### src/rtl/filter_sink_pkg.sv
// Shared types and sizing helpers for the filter_sink slice.
// Entry layout is {parity, data}; pointers carry one extra wrap bit.
package filter_sink_pkg;

  localparam int DATA_WIDTH_DEF = 16;
  localparam int CNT_WIDTH_DEF  = 8;

  typedef struct packed {
    logic                      parity;
    logic [DATA_WIDTH_DEF-1:0] data;
  } entry_t;

  // Index bits plus one wrap bit, so full and empty are distinguishable.
  function automatic int ptr_width(input int depth);
    return $clog2(depth) + 1;
  endfunction

endpackage

### src/rtl/sink_fifo_core.sv
// Storage, read/write pointers and full/empty/occupancy decode for filter_sink.
// The caller guarantees push only when not full (or popping) and pop only when not empty.
module sink_fifo_core
  import filter_sink_pkg::*;
#(
  parameter int DEPTH = 4,
  parameter int W     = DATA_WIDTH_DEF + 1
) (
  input  logic                     clk,
  input  logic                     reset,
  input  logic                     push,
  input  logic                     pop,
  input  logic [W-1:0]             wdata,
  output logic [W-1:0]             rdata,
  output logic                     full,
  output logic                     empty,
  output logic [$clog2(DEPTH):0]   count
);

  localparam int AW = $clog2(DEPTH);
  localparam int PW = ptr_width(DEPTH);

  logic [W-1:0]  mem [DEPTH];
  logic [PW-1:0] wptr;
  logic [PW-1:0] rptr;

  always_ff @(posedge clk or posedge reset) begin
    if (reset) begin
      for (int i = 0; i < DEPTH; i++) mem[i] <= '0;
      wptr <= '0;
      rptr <= '0;
    end else begin
      if (push) begin
        mem[wptr[AW-1:0]] <= wdata;
        wptr              <= wptr + PW'(1);
      end
      if (pop) rptr <= rptr + PW'(1);
    end
  end

  // Head is read straight from storage: no bypass from wdata.
  assign rdata = mem[rptr[AW-1:0]];
  assign full  = (wptr[AW-1:0] == rptr[AW-1:0]) && (wptr[AW] != rptr[AW]);
  assign empty = (wptr == rptr);
  assign count = wptr - rptr;

endmodule

### src/rtl/filter_sink.sv
// Converts the non-stallable filter output stream into a ready/valid stream,
// buffering in a small FIFO and reporting drops, occupancy and accepted beats.
module filter_sink
  import filter_sink_pkg::*;
#(
  parameter int DEPTH      = 4,
  parameter int DATA_WIDTH = DATA_WIDTH_DEF,
  parameter int CNT_WIDTH  = CNT_WIDTH_DEF
) (
  input  logic                    clk,
  input  logic                    reset,
  input  logic [DATA_WIDTH-1:0]   io_x_data,
  input  logic                    io_x_valid,
  input  logic                    io_x_parity,
  output logic [DATA_WIDTH-1:0]   io_y_data,
  output logic                    io_y_parity,
  output logic                    io_y_valid,
  input  logic                    io_y_ready,
  output logic [$clog2(DEPTH):0]  io_count,
  output logic                    io_overflow,
  output logic [CNT_WIDTH-1:0]    io_drops,
  output logic [CNT_WIDTH-1:0]    io_beats
);

  localparam int EW = DATA_WIDTH + 1;

  logic          push;
  logic          pop;
  logic          drop;
  logic          full;
  logic          empty;
  logic [EW-1:0] head;

  // Handshake: io_y transfers when io_y_valid & io_y_ready on a rising edge;
  // io_y_valid depends only on registered state and never falls without a pop.
  // Upstream has no ready: a beat arriving while full and not popping is lost.
  assign io_y_valid = ~empty;
  assign pop        = io_y_valid & io_y_ready;
  assign push       = io_x_valid & (~full | pop);
  assign drop       = io_x_valid & full & ~pop;

  sink_fifo_core #(
    .DEPTH (DEPTH),
    .W     (EW)
  ) u_core (
    .clk   (clk),
    .reset (reset),
    .push  (push),
    .pop   (pop),
    .wdata ({io_x_parity, io_x_data}),
    .rdata (head),
    .full  (full),
    .empty (empty),
    .count (io_count)
  );

  assign io_y_parity = head[EW-1];
  assign io_y_data   = head[DATA_WIDTH-1:0];

  always_ff @(posedge clk or posedge reset) begin
    if (reset) begin
      io_overflow <= 1'b0;
      io_drops    <= '0;
      io_beats    <= '0;
    end else begin
      if (drop) begin
        io_overflow <= 1'b1;
        if (io_drops != '1) io_drops <= io_drops + CNT_WIDTH'(1);
      end
      if (push) io_beats <= io_beats + CNT_WIDTH'(1);
    end
  end

endmodule

### config.mk
export PLATFORM = asap7
export DESIGN_NAME = filter_sink
export DESIGN_NICKNAME = d
export VERILOG_FILES = /design/src/rtl/filter_sink_pkg.sv /design/src/rtl/sink_fifo_core.sv /design/src/rtl/filter_sink.sv
export SDC_FILE = /design/constraint.sdc
export NUM_CORES = 1
export LEC_CHECK = 0
export BUFFER_PORTS_ARGS = -buffer_cell BUFx2_ASAP7_75t_R
export CORE_UTILIZATION = 40
export CORNER = BC
export CTS_BUF_LIST = BUFx8_ASAP7_75t_R BUFx16f_ASAP7_75t_R
export CTS_CLUSTER_SIZE = 16
export DETAILED_ROUTE_END_ITERATION = 10
export PLACE_DENSITY = 0.71
export SLEW_MARGIN = 20
export SYNTH_ARGS = -nofsm -noshare
export SYNTH_HDL_FRONTEND = slang
export SYNTH_HIERARCHICAL = 1
export SYNTH_MINIMUM_KEEP_SIZE = 0
export SYNTH_SLANG_ARGS = --single-unit
### constraint.sdc
# times in ps, capacitances in fF
create_clock -name clk -period 750 [get_ports clk]
set_clock_uncertainty 15 [all_clocks]
set_input_delay 37.5 -clock clk [delete_from_list [all_inputs] [get_ports clk]]
set_output_delay 37.5 -clock clk [all_outputs]
set_load 1 [all_outputs]
After elaboration in Yosys (flattened, before gate mapping)
Index checks and enable logic that the tools add are counted.

Word-level logic and storage cells: 40. Input port bits: 21. Output and inout bits: 38. Register bits after elaboration: 91.

Bitwise gates (word level): 10. Reductions and logical operators: 3. Equality and inequality tests: 4. Add/subtract/negate cells: 5. $lt $le $gt $ge: 3. Multiplexer cells: 6.

Operator list (count): bitwise mux 68 bit (1); two-way mux 17 bit (3); binary-select mux 17 bit (select 2 bit) (1); demux 17 bit (select 2 bit) (1); adder 8 x 1 -> 8 bit, second input constant (2); != test 8 bit, second input constant (1); adder 3 x 1 -> 3 bit, second input constant (2); greater-or-equal comparator 3 bit, second input constant (2); inverter 2 -> 3 bit (2); bitwise AND 1 bit (4); equality test 3 bit (1); less-than comparator 3 x 1 -> 1 bit, second input constant (1); inverter 1 bit (3); subtractor 3 bit (1); equality test 2 bit (1); logical AND 1 bit (2); AND reduction 2 bit (1); != test 1 bit (1); bitwise OR 1 bit (1).

Longest topological paths before layout
Gate-level depths: netlist of run 1.

Depth in word-level cells: 6. Mapped depth: 12. Depth with buffers taken out: 8.

Modules after synthesis
Netlist of run 1, hierarchy kept.

By module, submodules not included: sink_fifo_core (times used 1, cells each 397, area an instance 59.166 um^2, sequential area each 28.052 um^2); filter_sink (times used 1, cells each 86, area an instance 12.816 um^2, sequential area each 6.444 um^2).

Least setup slack after synthesis of run 1
No wires, ideal clock.

Path kind: register to register. Start point: reg u_core.rptr[1]. End point: reg u_core/mem[0] in the netlist's numbering. Arrival: 256.0 ps. Period minus slack after synthesis: 285.6 ps. Setup time: 14.6 ps. Stages on the path, launching flop included: 12. Path slack: 464.4 ps. Path buffers: 5. Required time: 720.4 ps. Path through: DFFASRHQNx1 -> BUFx3 -> BUFx3 -> XNOR2x2 -> AND3x1 -> OA21x2 -> NOR2x1 -> BUFx4f -> AND3x1 -> BUFx6f -> BUFx6f -> OA21x2.

Cells in the longest elaborated chain, start to end: 5. Elaborated cells on any way between the ends: 8. Classes of those cells: 2 x eq/ne; 5 x bitwise; 1 x reduce/logical.

Ends and longest elaborated chain: start: declaration (line sink_fifo_core.sv:25) `logic [PW-1:0] rptr;`; start signal: assignment (line sink_fifo_core.sv:37) `if (pop) rptr <= rptr + PW'(1);`; equality test 3 bit (line sink_fifo_core.sv:44) `assign empty = (wptr == rptr);`; named net empty (line filter_sink.sv:31) `logic empty;`; inverter 1 bit (line filter_sink.sv:37) `assign io_y_valid = ~empty;`; bitwise AND 1 bit (line filter_sink.sv:38) `assign pop = io_y_valid & io_y_ready;`; bitwise OR 1 bit (line filter_sink.sv:39) `assign push = io_x_valid & (~full | pop);`; bitwise AND 1 bit (line filter_sink.sv:39); named net push (line filter_sink.sv:27) `logic push;`; end signal: indexed assignment (line sink_fifo_core.sv:34) `mem[wptr[AW-1:0]] <= wdata;`; end: declaration (line sink_fifo_core.sv:23) `logic [W-1:0] mem [DEPTH];`.

The timed path passes the listed nets, and every way through them passes these cells. A chain may end at the register's enable or synchronous reset.

Worst setup path after layout of run 1
Start point: reg u_core.wptr[0]. End point: reg u_core/mem[25] in the netlist's numbering.

Elaborated cells on any way between the ends: 15. Classes of those cells: 2 x order compare; 2 x eq/ne; 3 x mux; 6 x bitwise; 2 x reduce/logical.

RTL lines: start: declaration (line sink_fifo_core.sv:24) `logic [PW-1:0] wptr;`; start signal: assignment (line sink_fifo_core.sv:35) `wptr <= wptr + PW'(1);`; equality test 3 bit (line sink_fifo_core.sv:44); named net empty (line filter_sink.sv:31); inverter 1 bit (line filter_sink.sv:37); bitwise AND 1 bit (line filter_sink.sv:38); bitwise OR 1 bit (line filter_sink.sv:39); bitwise AND 1 bit (line filter_sink.sv:39); named net push (line filter_sink.sv:27).

The timed path passes the listed nets, and every way through them passes these cells.

==> results of run 1 <==
state kept, by name, indices dropped and copies added (netlist names):
register and flops:
u_core/mem 68, io_beats 8, io_drops 8, u_core/rptr 3
u_core/wptr 3, io_overflow 1
power breakdown:
part	total [W]	switching [W]	leakage [nW]	internal [W]
logic	0.000529	0.000245	27.6	0.000284
clock network	0.000138	0.0000717	1.97	0.0000663
registers	0.000417	0.000101	11.2	0.000316
total	0.00108	0.000417	40.8	0.000666
cell families after synthesis:
logic type,after synthesis,share of synthesized area [%]
fa+ha+maj,1,0.2836
simple gates,138,18.51
buf+inv,105,9.804
compound gates,128,19.26
flops,91,47.92
xor+xnor,18,4.092
other cells,2,0.1215
cell usage in the layout, fill, tap and decap left out, drive strengths merged:
cell,synthesis,routed
DFFASRHQN,91,91
TIEHI,2,91
BUF,39,90
INV,66,71
NAND2,38,38
OA21,37,37
AOI21,37,37
AND4,34,34
OR4,24,24
OAI21,19,19
OR2,19,19
AO21,18,18
XNOR2,18,18
OA211,17,17
OR3,7,7
NOR2,6,6
AND3,4,4
AND2,3,3
OR5,1,1
NOR3,1,1
CKINVDC,0,1
NAND3,1,1
FA,1,1
through the flow:
stage	util [%]	worst slack [ps]	instance area (um2)	hold WS, ps	cells
after floorplan	-	464.4	75.87	20.95	572
after global placement	44.77	248.2	78.99	22.79	690
after detailed placement	44.77	237.0	78.99	22.76	690
after CTS	46.91	233.4	82.77	4.996	723
after global routing	47.35	208.8	83.56	5.700	727
final	47.35	222.4	83.56	7.371	727
layout make-up:
type	instances	area (um2)
fillers	895	92.90
flip-flops and latches	91	34.50
multi-input cells	285	30.34
repair buffers	80	6.342
tie cells	91	3.980
inverters	66	3.003
well taps	98	2.858
clock buffers	10	1.750
clock inverters	6	0.7873
routing by layer:
metal | share of wire (%) | vias to the layer above | global-route usage, % | wire length (um)
M7 | 0 | - | 0 | 0
M6 | 0 | 0 | 0 | 0
M5 | 2.5 | 0 | 2.050 | 36
M4 | 7.9 | 40 | 2.348 | 112
M3 | 51 | 284 | 15.21 | 727
M2 | 38 | 2812 | 16.64 | 540
M1 | - | 1805 | - | -
cell usage after synthesis (2+ instances only):
| cell | number |
|---|---|
| BUFx3 | 10 |
| XNOR2x2 | 14 |
| INVx1 | 61 |
| OAI21x1 | 19 |
| BUFx2 | 17 |
| INVx3 | 2 |
| NAND2x1 | 38 |
| AND4x1 | 34 |
| OR2x2 | 18 |
| OA211x2 | 17 |
| OR4x1 | 23 |
| DFFASRHQNx1 | 91 |
| NOR2x1 | 6 |
| INVx2 | 3 |
| AND3x1 | 4 |
| AO21x1 | 18 |
| BUFx12f | 2 |
| OR3x1 | 5 |
| BUFx6f | 9 |
| AND2x2 | 3 |
| OA21x2 | 37 |
| TIEHIx1 | 2 |
| AOI21x1 | 37 |
| XNOR2x1 | 4 |
tightest hold or removal path, delay by kind of cell:
family / cells / cell delay [ps]
compound gates: 1 / 16
buf+inv: 2 / 24
final timing paths:
path | to | slack [ps] | depth (start not counted)
max | u_core/mem[25]$_DFFE_PP0P_ | 222 | 7
min | u_core/mem[55]$_DFFE_PP0P_ | 7 | 3
max reg2reg | u_core/mem[25]$_DFFE_PP0P_ | 222 | 7
min reg2reg | io_overflow$_DFFE_PP0P_ | 23 | 1
max in group asynchronous | u_core/mem[8]$_DFFE_PP0P_ | 655 | 5
min in group asynchronous | u_core/mem[40]$_DFFE_PP0P_ | 12 | 4
==> impl_metrics.toml, run 1 <==
[status]
status = "complete, no violations"

[pwr]
peakVddDrop_uv = 3432
powerDensity_mw_per_mm2 = 12970
p_leak_nw = 40.83
finalPower_w = 0.001083

[setup_path]
worstSetupPathType = "reg -> reg"
cp.required_ps = 762
worst_path_max_delay_cell = "DFFASRHQNx1"
max_stage_delay_ps = 133
path_buf_inv = 1
r2r_start = "u_core/wptr[0]$_DFFE_PP0P_"
cp_max_fo = 41
path_cells = "XNOR2x2, AND3x1, OA21x2, NOR2x1, INVx2, OR3x1, AOI21x1"
arrival_ps = 540
start_kind = "register"
critPathTopFamily = "simple AND/OR/NAND/NOR gates"
crit_path_end_kind = "register"
cp-startpoint = "u_core/wptr[0]$_DFFE_PP0P_"

[timing]
min_period_ps = 527.6
fin_crit_sh_pct = 70.35
rsz0062_at_grt = "no"
slew_violations = 0
worstMarginPinSlew_ps = 236.3
fmax_ghz = 1.895
setup_tns_ps = 0
finalSetupViolations = 0
finalHoldViolations = 0
max-slew-margin-rel_pct = 26.17

[clock_network]
post_cts_resized = 0
cts_tree = "built"
clock_latency_ps = 42
clk_pin_slew_ps = 15
cts_setup_buffers = 0
clockBufferDepth = 2
clock-root-buffer = "BUFx8"
cts_buffers = 9
clkSinkCount = 91
cts_hold_buf = 17
htree_levels = 3

[floorplan]
start_util_pct = 40.79
placementRows = 49
die-area_um2 = 237.6
die_w_um = 15.41
core_area_um2 = 176.5
die_h_um = 15.41
io_pins = 59

[cells_and_area]
nets = 646
drive_gt1_share_pct = 31.16
area_growth_pct = 16.08
diodes = 0

[placed_design]
port_buffers = 58
place_congestion = 0.5364
dp_hpwl_um = 941.7

[yosys]
ys.flop_type = "DFFASRHQNx1"
syn_area_per_cell_um2 = 0.1490
synth-warning-count = 33
seq_area_frac_synth_pct = 47.92
synth_area_leaders = "DFFASRHQNx1, AOI21x1, OA21x2"
synthCells = 483
yosysUniqueCellTypes = 33
synth.top_cell.area_share_pct = 47.92
ys_ff_latch = 91
synth_area_leader_cell = "DFFASRHQNx1"
syn-cell-area_um2 = 71.98
async_flop_share_pct = 100.0

[min_path]
min-delay-start = "io_x_data[4]"
hold_class = "in -> reg"

[routing]
vias_per_cell = 6.796
vias = 4941
drc = 0
antenna_left = 0
finalWirelength_mm = 1.417
firstDrtPassIters = 4
wl_per_cell_um = 1.949
drt_iter0_markers = 75

[global_route]
overflow = 0
grt_max_degree = 75
grt_pass1_wl_mm = 2.303
track_usage_pct = 7.434
grt_pass1_vias = 4627

[job]
drv_cap = 0
Power figures use the tool's default switching activity.
==> inputs of run 2 (changes only) <==
- PLACE_DENSITY: 0.71 -> 0.73
- clock period: 750 -> 440 ps (I/O delays scaled with it)
==> run 2 against run 1 <==
Net effect: global-route usage rose by 0.078 points; die area did not move; clock power rose by 63%; core utilization rose by 0.81 points; total power rose by 70%; final area rose by 1.7%; register-to-register slack got worse by 130 ps; via count rose by 3.0%.
==> impl_metrics.toml, run 2 (synthesized netlist as in run 1, its figures left out) <==
[clock_network]
clock_latency_ps = 42
clock-root-buffer = "BUFx8"
clockBufferDepth = 2
cts_buffers = 9
clkSinkCount = 91
cts_tree = "built"
clk_pin_slew_ps = 14
post_cts_resized = 0
htree_levels = 3

[setup_path]
cp-startpoint = "u_core/rptr[0]$_DFFE_PP0P_"
worstReg2RegEnd = "u_core/mem[55]$_DFFE_PP0P_"
cp_max_fo = 38
max_stage_delay_ps = 75
worstSetupPathType = "reg -> reg"
path_cells = "BUFx3, XNOR2x2, AND3x1, OA21x2, NOR2x1, BUFx3, NAND3x2, OA21x2"
r2r_cells = 8
endpoint = "u_core/mem[55]$_DFFE_PP0P_"
cp.required_ps = 453
start_kind = "register"
worst_path_max_delay_cell = "NAND3x2"
arrival_ps = 358
reg2reg_setup_slack_ps = 95
r2r_start = "u_core/rptr[0]$_DFFE_PP0P_"
crit_path_end_kind = "register"

[cells_and_area]
diodes = 0
nets = 669
seqCellArea_um2 = 34.50
final_area_um2 = 84.99
multi_input_area_um2 = 30.34
n_fill_cell = 885
drive_gt1_share_pct = 33.59
largestRegisters = "u_core/mem x68, io_beats x8, io_drops x8"
final_cell_mix = "BUFx2, DFFASRHQNx1, TIEHIx1"
final-instance-count-excl-fill = 750
area_growth_pct = 18.07
layout_commonest_cell = "BUFx2"
largest_reg_flops = 68
regMostFlops = "u_core/mem"

[global_route]
track_usage_pct = 7.512
grt_pass1_vias = 4748
overflow = 0
grt_max_degree = 75
grt_pass1_wl_mm = 2.358

[timing]
worstMarginPinSlew_ps = 154.5
finalHoldViolations = 0
max-slew-margin-rel_pct = 51.72
min_period_ps = 344.9
setup_slack_ps = 95.12
fmax_ghz = 2.900
setup_tns_ps = 0
finalSetupViolations = 0
rsz0062_at_grt = "no"
slew_violations = 0
fin_crit_sh_pct = 78.38

[floorplan]
die_h_um = 15.41
placementRows = 49
core_area_um2 = 176.5
die_w_um = 15.41
io_pins = 59
die-area_um2 = 237.6
start_util_pct = 40.79

[placed_design]
place_ws_ps = 102.9
dp_hpwl_um = 921.2
port_buffers = 58
place_congestion = 0.5472
dp_cells = 694
dpl-instance-area_um2 = 79.34

[pwr]
p_sw_w = 0.0007133
swShare_pct = 38.65
powerDensity_mw_per_mm2 = 21720
finalPower_w = 0.001846
seqPwrFrac_pct = 35.5
peakVddDrop_uv = 4689
clkPwrFrac_pct = 12.2
p_int_w = 0.001132
combPwrFrac_pct = 52.3
p_leak_nw = 41.81

[status]
status = "complete, no violations"

[min_path]
hold_class = "in -> reg"

[routing]
firstDrtPassIters = 3
wl_per_cell_um = 1.949
dr_wl_m3_um = 738
finalWirelength_mm = 1.462
drt_iter0_markers = 59
drc = 0
route.m4.wl_um = 138
vias_per_cell = 6.788
vias = 5091
m2Wirelength_um = 551
antenna_left = 0

[job]
drv_cap = 0
## run 2: worst max-delay path: cells and delay by family, from the launching register on
kind | cells | cell delay (ps)
AND/OR/NAND/NOR | 3 | 111
buffers and inverters | 2 | 68
AO/OA/AOI/OAI | 2 | 53
flip-flops | 1 | 39
XOR/XNOR | 1 | 29
## run 2: layout make-up
| class | count | share of cell area, % |
|---|---|---|
| Clock inverter | 6 | 0.5661 |
| Clock buffer | 10 | 2.059 |
| Timing Repair Buffer | 103 | 9.504 |
| Tie cell | 91 | 4.683 |
| Sequential cell | 91 | 40.59 |
| Tap cell | 98 | 3.362 |
| Inverter | 66 | 3.534 |
| Multi-Input combinational cell | 285 | 35.70 |
## run 2: per-stage QoR
stage,hold slack (ps),utilization [%]
5_1_grt,2.936,48.16
6_report,3.416,48.16
2_1_floorplan,11.88,-
3_5_place_dp,22.28,44.96
4_1_cts,1.868,47.72
3_3_place_gp,22.67,44.96
## run 2: power by group through the flow
stage / clock network (W) / registers [W] / logic, W
final: 0.000225 / 0.000656 / 0.000965
after detailed placement: 0 / 0.000665 / 0.000955
after global placement: 0 / 0.000661 / 0.000946
after floorplan: 0 / 0.000654 / 0.000827
after CTS: 0.000227 / 0.000657 / 0.000964
after global routing: 0.000235 / 0.000664 / 0.00101
## run 2: per-layer routing
metal  track usage (%)  up-vias  part of all wire [%]
M4               1.891       33                   9.4
M2               17.76     2889                    38
M7                   0        -                     0
M5               1.999        0                   2.3
M6                   0        0                     0
M1                   -     1850                     -
M3               15.03      319                    50
## run 2: how the worst min path moves through the flow
stage / to / depth (start not counted) / start / slack (ps)
after floorplan: u_core/mem[53]$_DFFE_PP0P_ / 1 / io_x_data[2] / 12
after global placement: io_overflow$_DFFE_PP0P_ / 1 / io_overflow$_DFFE_PP0P_ / 23
after detailed placement: io_overflow$_DFFE_PP0P_ / 1 / io_overflow$_DFFE_PP0P_ / 22
after CTS: io_overflow$_DFFE_PP0P_ / 3 / reset / 2
after global routing: io_overflow$_DFFE_PP0P_ / 4 / io_x_valid / 3
final: io_overflow$_DFFE_PP0P_ / 4 / io_x_valid / 3
## run 2: repair_timing
| action | 4_1_cts | 5_1_grt |
|---|---|---|
| hold buffers | 36 | 2 |
| endpoints found under the hold margin | 46 | 11 |
| setup buffers | 0 | 0 |
==> inputs of run 3 (changes only) <==
- clock period: 440 -> 290 ps (I/O delays scaled with it)
==> run 3 against run 2 <==
Net effect: routed wire length up 4.7%; count of clock-buffer cells in the layout unchanged; final cell count up 3.7%; sequential power up 52%; setup slack worse by 83 ps.
==> impl_metrics.toml, run 3 (synthesized netlist as in run 1, its figures left out) <==
[routing]
vias_per_cell = 6.770
drt_iter0_markers = 129
drc = 0
finalWirelength_mm = 1.531
wl_per_cell_um = 1.968
firstDrtPassIters = 4
vias = 5267
antenna_left = 0

[setup_path]
arrival_ps = 249
cp_max_fo = 38
path_buf_inv = 3
start_kind = "register"
critPathTopFamily = "buffers and inverters"
path_cells = "BUFx3, INVx2, FAx1, XNOR2x2, BUFx2"
worst_path_max_delay_cell = "DFFASRHQNx1"
max_stage_delay_ps = 45
cp.required_ps = 261
crit_path_end_kind = "output port"
worstSetupPathType = "reg -> out"

[floorplan]
core_area_um2 = 176.5
die_h_um = 15.41
start_util_pct = 40.79
io_pins = 59
placementRows = 49
die-area_um2 = 237.6
die_w_um = 15.41

[pwr]
powerDensity_mw_per_mm2 = 33220
swShare_pct = 38.30
combPwrFrac_pct = 53.9
p_sw_w = 0.001104
seqPwrFrac_pct = 34.5
peakVddDrop_uv = 7371
clkPwrFrac_pct = 11.6
p_int_w = 0.001779
p_leak_nw = 43.48

[global_route]
grt_pass1_vias = 4885
track_usage_pct = 7.975
overflow = 0
grt_pass1_wl_mm = 2.470
grt_max_degree = 75

[cells_and_area]
largest_reg_flops = 68
final_cell_mix = "BUFx2, DFFASRHQNx1, TIEHIx1"
largestRegisters = "u_core/mem x68, io_beats x8, io_drops x8"
regMostFlops = "u_core/mem"
layout_commonest_cell = "BUFx2"
diodes = 0
drive_gt1_share_pct = 36.32
nets = 698
area_growth_pct = 20.54

[timing]
fin_crit_sh_pct = 95.95
rsz0062_at_grt = "no"
slew_violations = 0
timing.hold.ws_ps = 2.998
setup_tns_ps = 0
fmax_ghz = 3.594
finalHoldViolations = 0
max-slew-margin-rel_pct = 57.24
worstMarginPinSlew_ps = 136.8
finalSetupViolations = 0
min_period_ps = 278.2

[clock_network]
htree_levels = 3
clk_pin_slew_ps = 13
cts_tree = "built"
clock-root-buffer = "BUFx8"
clock_latency_ps = 41
clkSinkCount = 91
clockBufferDepth = 2
cts_buffers = 9
cts_setup_buffers = 0

[status]
status = "complete, no violations"

[placed_design]
dp_hpwl_mm = 1.011
port_buffers = 58
place_congestion = 0.5521

[job]
drv_cap = 0

[min_path]
hold_class = "in -> reg"
[run 3: worst paths after layout]
| path | startpoint | end | slack [ps] | depth (start not counted) |
|---|---|---|---|---|
| min in group asynchronous | reset | u_core/rptr[0]$_DFFE_PP0P_ | 6 | 5 |
| worst max register to register | u_core/wptr[2]$_DFFE_PP0P_ | u_core/mem[67]$_DFFE_PP0P_ | 21 | 9 |
| worst min-delay path | io_x_valid | io_beats[1]$_DFFE_PP0P_ | 3 | 4 |
| worst min register to register | u_core/mem[18]$_DFFE_PP0P_ | u_core/mem[18]$_DFFE_PP0P_ | 23 | 1 |
| max in group asynchronous | reset | u_core/mem[23]$_DFFE_PP0P_ | 211 | 5 |
| worst max-delay path | u_core/wptr[1]$_DFFE_PP0P_ | io_count[2] | 12 | 5 |
[run 3: through the flow]
stage	setup slack [ps]	std cells	instance area (um2)	power (W)	util, %
after floorplan	4.374	572	75.87	0.002247	-
after global placement	39.18	708	80.63	0.002472	45.69
after detailed placement	36.63	708	80.63	0.002493	45.69
final	11.75	778	86.77	0.002883	49.17
after global routing	4.572	778	86.77	0.002984	49.17
after CTS	8.516	778	86.75	0.002885	49.16
[run 3: area by class of cell]
type | count | area (um2)
well taps | 98 | 2.858
clock buffers | 10 | 1.750
tie cells | 91 | 3.980
flip-flops and latches | 91 | 34.50
clock inverters | 5 | 0.3645
repair buffers | 132 | 9.958
multi-input cells | 285 | 30.34
inverters | 66 | 3.018
fillers | 856 | 89.70
[run 3: worst min-delay path, cell delays in order]
cell and delay [ps]:
BUFx2 12, INVx1 10, OR3x4 17, XNOR2x2 17
[run 3: power by group through the flow]
stage	combinational, W	clock [W]	sequential (W)
5_1_grt	0.00163	0.000348	0.00101
2_1_floorplan	0.00125	0	0.000992
4_1_cts	0.00156	0.000335	0.000995
3_5_place_dp	0.00149	0	0.00101
3_3_place_gp	0.00147	0	0.00100
6_report	0.00155	0.000333	0.000995
[run 3: repair_timing]
action,CTS,global route
hold buffers,55,0
hold endpoints to repair,163,0
gates resized for setup,0,1
setup endpoints to repair,0,10
[run 3: routing by layer]
metal,part of all wire (%),GRT usage (%),routed length (um)
M2,38,19.23,575
M3,50,15.79,771
M4,9.8,1.712,150
M5,2.2,2.203,34
M6,0,0,0
M7,0,0,0
